==> config.mk <==
export PLATFORM = ihp-sg13g2
export DESIGN_NAME = cpu_sequencer
export DESIGN_NICKNAME = d
export VERILOG_FILES = /design/src/rtl/cpu_pkg.sv /design/src/rtl/cpu_seq_decode.sv /design/src/rtl/cpu_sequencer.sv
export SDC_FILE = /design/constraint.sdc
export NUM_CORES = 1
export LEC_CHECK = 0
export ABC_CLOCK_PERIOD_IN_PS = 1300
export BUFFER_PORTS_ARGS = -buffer_cell sg13g2_buf_2
export CAP_MARGIN = 20
export CORE_MARGIN = 25
export CORE_UTILIZATION = 51
export CTS_CLUSTER_SIZE = 8
export DETAILED_ROUTE_END_ITERATION = 10
export PLACE_DENSITY_LB_ADDON = 0.08
export SYNTH_ARGS = -nofsm -noshare
export SYNTH_HDL_FRONTEND = slang
export SYNTH_SLANG_ARGS = --single-unit
==> constraint.sdc <==
create_clock -name CLK -period 1.3 [get_ports CLK]
set_clock_uncertainty 0.15 [all_clocks]
set_input_delay 0 -clock CLK [delete_from_list [all_inputs] [get_ports CLK]]
set_output_delay 0 -clock CLK [all_outputs]
set_load 0.05 [all_outputs]
==> src/rtl/cpu_pkg.sv <==
// Shared definitions for the 8-bit accumulator CPU: opcodes, sequencer states, IR fields.
// Opcode constants are also used by the external ALU.
package cpu_pkg;

  localparam logic [2:0] OP_ADD = 3'b000;
  localparam logic [2:0] OP_SUB = 3'b001;
  localparam logic [2:0] OP_XOR = 3'b010;
  localparam logic [2:0] OP_SHL = 3'b011;
  localparam logic [2:0] OP_LDA = 3'b100;
  localparam logic [2:0] OP_STA = 3'b101;
  localparam logic [2:0] OP_CMA = 3'b110;
  localparam logic [2:0] OP_HLT = 3'b111;

  typedef enum logic [2:0] {
    ST_FETCH   = 3'd0,
    ST_LOADIR  = 3'd1,
    ST_DECODE  = 3'd2,
    ST_IND_RD  = 3'd3,
    ST_IND_LD  = 3'd4,
    ST_OPERAND = 3'd5,
    ST_EXEC    = 3'd6,
    ST_HALT    = 3'd7
  } state_t;

  localparam int IR_I_BIT   = 7;
  localparam int IR_OP_HI   = 6;
  localparam int IR_OP_LO   = 4;
  localparam int IR_ADDR_HI = 3;
  localparam int IR_ADDR_LO = 0;

endpackage

==> src/rtl/cpu_seq_decode.sv <==
// Combinational opcode classifier for the sequencer; zero latency, no flow control.
// Register-reference ops (SHL, CMA, HLT) never touch memory.
module cpu_seq_decode
  import cpu_pkg::*;
(
  input  logic [2:0] opcode,
  output logic       is_memref,
  output logic       is_store,
  output logic       is_load,
  output logic       is_halt,
  output logic       is_alu_op
);

  always_comb begin
    is_memref = 1'b0;
    is_store  = 1'b0;
    is_load   = 1'b0;
    is_halt   = 1'b0;
    is_alu_op = 1'b0;
    case (opcode)
      OP_ADD, OP_SUB, OP_XOR: begin
        is_memref = 1'b1;
        is_alu_op = 1'b1;
      end
      OP_SHL, OP_CMA: is_alu_op = 1'b1;
      OP_LDA: begin
        is_memref = 1'b1;
        is_load   = 1'b1;
      end
      OP_STA: begin
        is_memref = 1'b1;
        is_store  = 1'b1;
      end
      default: is_halt = 1'b1;
    endcase
  end

endmodule

==> src/rtl/cpu_sequencer.sv <==
// Accumulator CPU control unit: multi-cycle fetch/decode/indirect/operand/execute sequencer.
// 4-7 cycles per instruction; run is honoured only at the FETCH boundary, RST overrides all.
module cpu_sequencer
  import cpu_pkg::*;
#(
  parameter int                ADDR_W   = 4,
  parameter int                DATA_W   = 8,
  parameter logic [ADDR_W-1:0] RESET_PC = 4'h0
) (
  input  logic              CLK,
  input  logic              RST,
  input  logic              run,
  output logic [ADDR_W-1:0] mem_addr,
  output logic              mem_we,
  output logic [DATA_W-1:0] mem_wdata,
  input  logic [DATA_W-1:0] mem_rdata,
  output logic [2:0]        alu_opcode,
  output logic              alu_en,
  output logic [DATA_W-1:0] alu_a,
  output logic [DATA_W-1:0] alu_b,
  input  logic [DATA_W-1:0] alu_result,
  output logic [ADDR_W-1:0] pc,
  output logic [DATA_W-1:0] acc,
  output logic [2:0]        sc,
  output logic              halted
);

  state_t            state, state_nxt;
  logic [ADDR_W-1:0] pc_q, ar_q;
  logic [DATA_W-1:0] ir_q, ac_q;
  logic              we_raw, alu_raw;
  logic              is_memref, is_store, is_load, is_halt, is_alu_op;

  cpu_seq_decode u_decode (
    .opcode    (ir_q[IR_OP_HI:IR_OP_LO]),
    .is_memref (is_memref),
    .is_store  (is_store),
    .is_load   (is_load),
    .is_halt   (is_halt),
    .is_alu_op (is_alu_op)
  );

  always_ff @(posedge CLK) begin
    if (RST) begin
      state <= ST_FETCH;
      pc_q  <= RESET_PC;
      ar_q  <= '0;
      ir_q  <= '0;
      ac_q  <= '0;
    end else begin
      state <= state_nxt;
      case (state)
        ST_LOADIR: begin
          ir_q <= mem_rdata;
          pc_q <= pc_q + {{(ADDR_W-1){1'b0}}, 1'b1};
        end
        ST_DECODE: ar_q <= ir_q[ADDR_W-1:0];
        // Pointer word: only the low address bits are meaningful.
        ST_IND_LD: ar_q <= mem_rdata[ADDR_W-1:0];
        ST_EXEC: begin
          if (is_load)        ac_q <= mem_rdata;
          else if (is_alu_op) ac_q <= alu_result;
        end
        default: ;
      endcase
    end
  end

  always_comb begin
    state_nxt = state;
    mem_addr  = pc_q;
    we_raw    = 1'b0;
    alu_raw   = 1'b0;
    case (state)
      ST_FETCH:  if (run) state_nxt = ST_LOADIR;
      ST_LOADIR: state_nxt = ST_DECODE;
      ST_DECODE: begin
        if (is_halt)              state_nxt = ST_HALT;
        else if (!is_memref)      state_nxt = ST_EXEC;
        else if (ir_q[IR_I_BIT])  state_nxt = ST_IND_RD;
        else                      state_nxt = ST_OPERAND;
      end
      ST_IND_RD: begin
        mem_addr  = ar_q;
        state_nxt = ST_IND_LD;
      end
      ST_IND_LD: state_nxt = ST_OPERAND;
      ST_OPERAND: begin
        mem_addr = ar_q;
        if (is_store) begin
          we_raw    = 1'b1;
          state_nxt = ST_FETCH;
        end else begin
          state_nxt = ST_EXEC;
        end
      end
      ST_EXEC: begin
        alu_raw   = is_alu_op;
        state_nxt = ST_FETCH;
      end
      default: state_nxt = ST_HALT;
    endcase
  end

  // Strobes are masked by RST so a reset landing mid-STA never commits a write.
  assign mem_we     = we_raw & ~RST;
  assign alu_en     = alu_raw & ~RST;
  assign mem_wdata  = ac_q;
  assign alu_opcode = ir_q[IR_OP_HI:IR_OP_LO];
  assign alu_a      = ac_q;
  assign alu_b      = mem_rdata;
  assign pc         = pc_q;
  assign acc        = ac_q;
  assign sc         = state;
  assign halted     = (state == ST_HALT);

endmodule
==> flow_metrics.env, run 1 <==
export IMPL_diodes=0
export IMPL_ant_nets=0
export IMPL_hold_viol_final=0
export IMPL_cp_end_kind="output port"
export IMPL_cts_buffer_depth=2
export IMPL_slowest_stage="dfrbpq_2"
export IMPL_fillers=274
export IMPL_drv_fanout=0
export IMPL_clkSlewWorstSetupHoldPaths_ns=0.05
export IMPL_routed_wl_um=6872
export IMPL_max_slew_margin_rel_pct=92.77
export IMPL_tightest_slew_ns=0.1812
export IMPL_timing_rr_start="ir_q[6]$_SDFFE_PP0P_"
export IMPL_power_density_mw_per_mm2=461.1
export IMPL_grt_setup_unrepaired="no"
export IMPL_seq_area_frac_synth_pct=43.50
export IMPL_die_area_mm2=0.01618
export IMPL_power_w=0.001865
export IMPL_clock_fmax_mhz=826.2
export IMPL_synthFlopType="dfrbpq_1"
export IMPL_synthCells=202
export IMPL_clock_latency_ns=0.20
export IMPL_crit_required_ns=1.15
export IMPL_cpMostUsedCell="buf_4"
export IMPL_startpoint="sc[2]$_SDFFE_PP0P_"
export IMPL_setup_tns_ns=0
export IMPL_fin_cells=298
export IMPL_place_inst=271
export IMPL_cts_tree="done"
export IMPL_yosysWarnings=1
export IMPL_htreeDepth=2
export IMPL_final_util_pct=70.09
export IMPL_criticalPathCategory="flop to output port"
export IMPL_antenna_found_initial=0
export IMPL_wire_per_inst_um=23.06
export IMPL_drt_iter0_markers=92
export IMPL_placed_area_mm2=0.003627
export IMPL_place_hpwl_um=5382
export IMPL_num_rows=20
export IMPL_initial_core_util_pct=52.70
export IMPL_drive_gt1_share_pct=32.21
export IMPL_tap_cells=0
export IMPL_core_mm2=0.005770
export IMPL_post_route_period_util_pct=93.11
export IMPL_peakVddDrop_mv=4.865
export IMPL_syn_area_per_cell_um2=15.05
export IMPL_crit_fanout=8
export IMPL_grt_start_max_net_pins=9
export IMPL_grt_pass1_vias=1519
export IMPL_design_area_mm2=0.004044
export IMPL_route_detailed_drc=0
export IMPL_gp_congestion=0.5724
export IMPL_critPathMaxStageDelay_ns=0.24
export IMPL_die_w_um=127.2
export IMPL_nets=318
export IMPL_period_needed_ns=1.210
export IMPL_drv_cap=0
export IMPL_ys_ff_latch=27
export IMPL_grt_usage_pct=5.750
export IMPL_dr_total_vias=1493
export IMPL_min_from="ir_q[3]$_SDFFE_PP0P_"
export IMPL_viasPerCell=5.010
export IMPL_synth_cell_area_mm2=0.003041
export IMPL_die_h_um=127.2
export IMPL_leakage_nw=133.7
export IMPL_ys_types=30
export IMPL_numPortBuffers=67
export IMPL_final_max_slew_viol_count=0
export IMPL_firstDrtPassIters=4
export IMPL_cts_root_buf="buf_4"
export IMPL_numCtsBuffers=5
export IMPL_critical_path_startpoint_type="flop"
export IMPL_report_final_setup_viol=0
export IMPL_crit_arrival_ns=1.06
export IMPL_grt_first_pass_wirelength_um=10200
export IMPL_clock_sinks=27
export IMPL_grt_overflow=0
export IMPL_path_cells="nor2b_2 -> nand3_1 -> buf_4 -> nor3_2 -> buf_4"
export IMPL_status="complete, no violations"
export IMPL_hp_class="flop to flop"
export IMPL_ioPinCount=68
export IMPL_area_delta_synth_final_pct=33.00
[critical path: cells and delay by family (launching register included)]
family / cells / cell delay [ns]
AND/OR/NAND/NOR: 3 / 0.35
buffers and inverters: 2 / 0.28
flip-flops: 1 / 0.24
[per-stage QoR]
stage,hold WS [ns],worst slack (ns)
after floorplan,-0.04424,0.05184
final,0.1526,0.08963
after global routing,0.1703,0.008177
after detailed placement,0.04118,0.1388
after global placement,0.03736,0.1652
after CTS,0.1552,0.03030
[cell usage in the layout (no fill, tap or decap), types with 9 or more instances in the layout]
master | Yosys | routed
a21oi_1 | 16 | 16
buf_1 | 31 | 11
buf_2 | 4 | 71
dfrbpq_1 | 27 | 25
dlygate4sd3_1 | 0 | 18
mux2_1 | 12 | 12
nand2_1 | 20 | 20
nor2_1 | 23 | 23
nor2b_1 | 10 | 9
nor3_2 | 8 | 9
o21ai_1 | 9 | 9
tiehi | 1 | 27
[final cells by class]
cell class / instances / area [µm²] / area share [%]
tie: 27 / 196.0 / 4.845
clock inverter: 1 / 5.443 / 0.1346
sequential: 27 / 1326 / 32.80
clock buffer: 5 / 72.58 / 1.795
multi-input combinational: 131 / 1370 / 33.87
timing repair buffer: 102 / 1047 / 25.89
inverter: 5 / 27.22 / 0.6729
[report_power, final]
part           switching (W)  internal (W)
clock               0.000180      0.000145
sequential         0.0000278       0.00117
combinational       0.000196      0.000141
[layer usage]
metal	routed length [µm]	GRT usage, %	vias to the layer above
Metal2	3877	14.97	651
Metal1	-	-	826
Metal5	0	0	-
Metal4	70	0	0
Metal3	2924	8.770	16
[logic make-up (layout without fill, tap and decap cells)]
| logic type | count (synthesis) | in the layout | share of synthesized area, % |
|---|---|---|---|
| AO/OA/AOI/OAI | 28 | 28 | 8.649 |
| XOR/XNOR | 5 | 5 | 2.387 |
| buffers and inverters | 43 | 113 | 11.93 |
| flip-flops | 27 | 27 | 43.50 |
| multiplexers | 12 | 12 | 7.160 |
| other | 1 | 27 | 0.2387 |
| AND/OR/NAND/NOR | 86 | 86 | 26.13 |
[flip-flops by register name, summed over array words and instances, names as in the netlist]
name / cells
pc: 4
ar_q: 4
acc: 8
ir_q: 8
sc: 3
[cell usage after synthesis, drive strengths merged (2+ instances only)]
master / number / share of area [%]
mux2: 12 / 7.2
nor4: 2 / 0.72
nand2b: 2 / 0.60
nor2: 25 / 6.2
xor2: 4 / 1.9
o21ai: 9 / 2.7
or2: 2 / 0.60
a22oi: 2 / 0.71
and2: 2 / 0.60
buf: 38 / 11
nand3: 5 / 1.5
inv: 5 / 0.90
nor2b: 12 / 3.8
a21oi: 16 / 4.8
nand2: 21 / 5.1
nand3b: 3 / 1.3
nor3: 9 / 4.6
dfrbpq: 27 / 43
nand4: 2 / 0.72
[worst paths after layout]
check                          to  slack (ns)  cells past startpoint
max reg2reg   acc[4]$_SDFFE_PP0P_        0.17                      5
min          ir_q[3]$_SDFFE_PP0P_        0.15                      2
max                        alu_en        0.09                      5
min reg2reg  ir_q[3]$_SDFFE_PP0P_        0.15                      2
[what timing repair did]
| action | 4_1_cts | 5_1_grt |
|---|---|---|
| hold buffers | 18 | 0 |
| endpoints found under the setup margin | 5 | 5 |
| setup buffers | 1 | 2 |
| endpoints found under the hold margin | 22 | 0 |
| gates resized for setup | 3 | 4 |
| pin swaps | 1 | 1 |
(Power assumes the default switching activity.)
==> run 2, diff against run 1 <==
--- a/config.mk
+++ b/config.mk
@@ -5,14 +5,13 @@
 export SDC_FILE = /design/constraint.sdc
 export NUM_CORES = 1
 export LEC_CHECK = 0
-export ABC_CLOCK_PERIOD_IN_PS = 1300
 export BUFFER_PORTS_ARGS = -buffer_cell sg13g2_buf_2
 export CAP_MARGIN = 20
 export CORE_MARGIN = 25
 export CORE_UTILIZATION = 51
 export CTS_CLUSTER_SIZE = 8
 export DETAILED_ROUTE_END_ITERATION = 10
-export PLACE_DENSITY_LB_ADDON = 0.08
+export PLACE_DENSITY = 0.82
 export SYNTH_ARGS = -nofsm -noshare
 export SYNTH_HDL_FRONTEND = slang
 export SYNTH_SLANG_ARGS = --single-unit
==> flow_metrics.env, run 2 (same netlist as run 1, synthesis figures left out) <==
export IMPL_status="complete, no violations"
export IMPL_num_rows=20
export IMPL_tightest_slew_ns=0.1979
export IMPL_area_delta_synth_final_pct=33.35
export IMPL_final_common_cell="buf_2"
export IMPL_cts_root_buf="buf_4"
export IMPL_numPortBuffers=67
export IMPL_viasPerCell=5.405
export IMPL_tap_cells=0
export IMPL_crit_arrival_ns=1.07
export IMPL_route_detailed_drc=0
export IMPL_clkSlewWorstSetupHoldPaths_ns=0.05
export IMPL_final_cell_mix="73 x buf_2, 27 x tiehi, 25 x dfrbpq_1"
export IMPL_fillers=271
export IMPL_max_slew_margin_rel_pct=92.11
export IMPL_numCtsBuffers=5
export IMPL_final_max_slew_viol_count=0
export IMPL_gp_congestion=0.5740
export IMPL_hold_viol_final=0
export IMPL_cp_end_kind="output port"
export IMPL_grt_setup_unrepaired="no"
export IMPL_drt_iter0_markers=72
export IMPL_peakVddDrop_mv=6.699
export IMPL_dr_total_vias=1616
export IMPL_nets=319
export IMPL_power_density_mw_per_mm2=461.6
export IMPL_clock_latency_ns=0.20
export IMPL_grt_overflow=0
export IMPL_ioPinCount=68
export IMPL_drv_fanout=0
export IMPL_core_mm2=0.005770
export IMPL_antenna_found_initial=0
export IMPL_cts_buffer_depth=2
export IMPL_final_util_pct=70.28
export IMPL_report_final_setup_viol=0
export IMPL_grt_usage_pct=6.132
export IMPL_die_w_um=127.2
export IMPL_critical_path_startpoint_type="flop"
export IMPL_post_route_period_util_pct=93.53
export IMPL_period_needed_ns=1.216
export IMPL_design_area_mm2=0.004055
export IMPL_hp_class="flop to flop"
export IMPL_firstDrtPassIters=4
export IMPL_grt_start_max_net_pins=9
export IMPL_ant_nets=0
export IMPL_grt_first_pass_wirelength_um=10700
export IMPL_place_hpwl_um=5614
export IMPL_leakage_nw=135.6
export IMPL_diodes=0
export IMPL_htreeDepth=2
export IMPL_die_h_um=127.2
export IMPL_initial_core_util_pct=52.70
export IMPL_wire_per_inst_um=24.74
export IMPL_crit_fanout=5
export IMPL_grt_pass1_vias=1559
export IMPL_setup_tns_ns=0
export IMPL_crit_required_ns=1.15
export IMPL_die_area_mm2=0.01618
export IMPL_clock_sinks=27
export IMPL_placed_area_mm2=0.003642
export IMPL_clock_fmax_mhz=822.4
export IMPL_drive_gt1_share_pct=32.78
export IMPL_criticalPathCategory="flop to output port"
export IMPL_cts_tree="done"
export IMPL_routed_wl_um=7397
export IMPL_drv_cap=0
## run 2: path summary, 6_finish.rpt
check | start | end | slack, ns | depth (start not counted)
min | ir_q[1]$_SDFFE_PP0P_ | ir_q[1]$_SDFFE_PP0P_ | 0.16 | 2
max reg2reg | ir_q[5]$_SDFFE_PP0P_ | acc[6]$_SDFFE_PP0P_ | 0.15 | 5
max | sc[1]$_SDFFE_PP0P_ | mem_addr[3] | 0.08 | 5
min reg2reg | ir_q[1]$_SDFFE_PP0P_ | ir_q[1]$_SDFFE_PP0P_ | 0.16 | 2
## run 2: layout make-up
type	instances	area, µm²	share of cell area [%]
Inverter	5	27.22	0.6711
Timing Repair Buffer	103	1058	26.09
Tie cell	27	196.0	4.832
Clock inverter	1	5.443	0.1342
Sequential cell	27	1326	32.71
Clock buffer	5	72.58	1.790
Multi-Input combinational cell	131	1370	33.78
## run 2: where the power goes
| part | total, W | switching, W | internal (W) |
|---|---|---|---|
| Combinational | 0.000349 | 0.000206 | 0.000143 |
| Clock | 0.000321 | 0.000176 | 0.000145 |
| Sequential | 0.00120 | 0.0000254 | 0.00118 |
## run 2: worst max-delay path, cell delays in order (launching register included)
cell and delay (ns):
dfrbpq_1 0.24, nor2b_2 0.15, o21ai_1 0.07, buf_2 0.11, mux2_1 0.15, buf_2 0.15
## run 2: metal layers
| metal | part of all wire [%] | wire length (µm) | global-route usage, % |
|---|---|---|---|
| Metal3 | 37 | 2737 | 8.101 |
| Metal4 | 2.2 | 160 | 0.1169 |
| Metal2 | 61 | 4491 | 17.48 |
| Metal5 | 0.095 | 7 | 0 |
## run 2: stage by stage
step | power [W] | hold slack (ns) | setup WS (ns) | cells
6_report | 0.001872 | 0.1588 | 0.08409 | 299
5_1_grt | 0.001932 | 0.1769 | 0.004525 | 299
4_1_cts | 0.001865 | 0.1560 | 0.02457 | 298
3_5_place_dp | 0.001521 | 0.03841 | 0.1667 | 273
3_3_place_gp | 0.001517 | 0.03441 | 0.1854 | 273
2_1_floorplan | 0.001442 | -0.04424 | 0.05184 | 228
## run 2: timing repair
item,CTS,global route
endpoints found under the setup margin,5,5
gates resized for setup,1,8
hold endpoints to repair,26,0
setup buffers,1,1
pin swaps,1,0
hold buffers,18,0
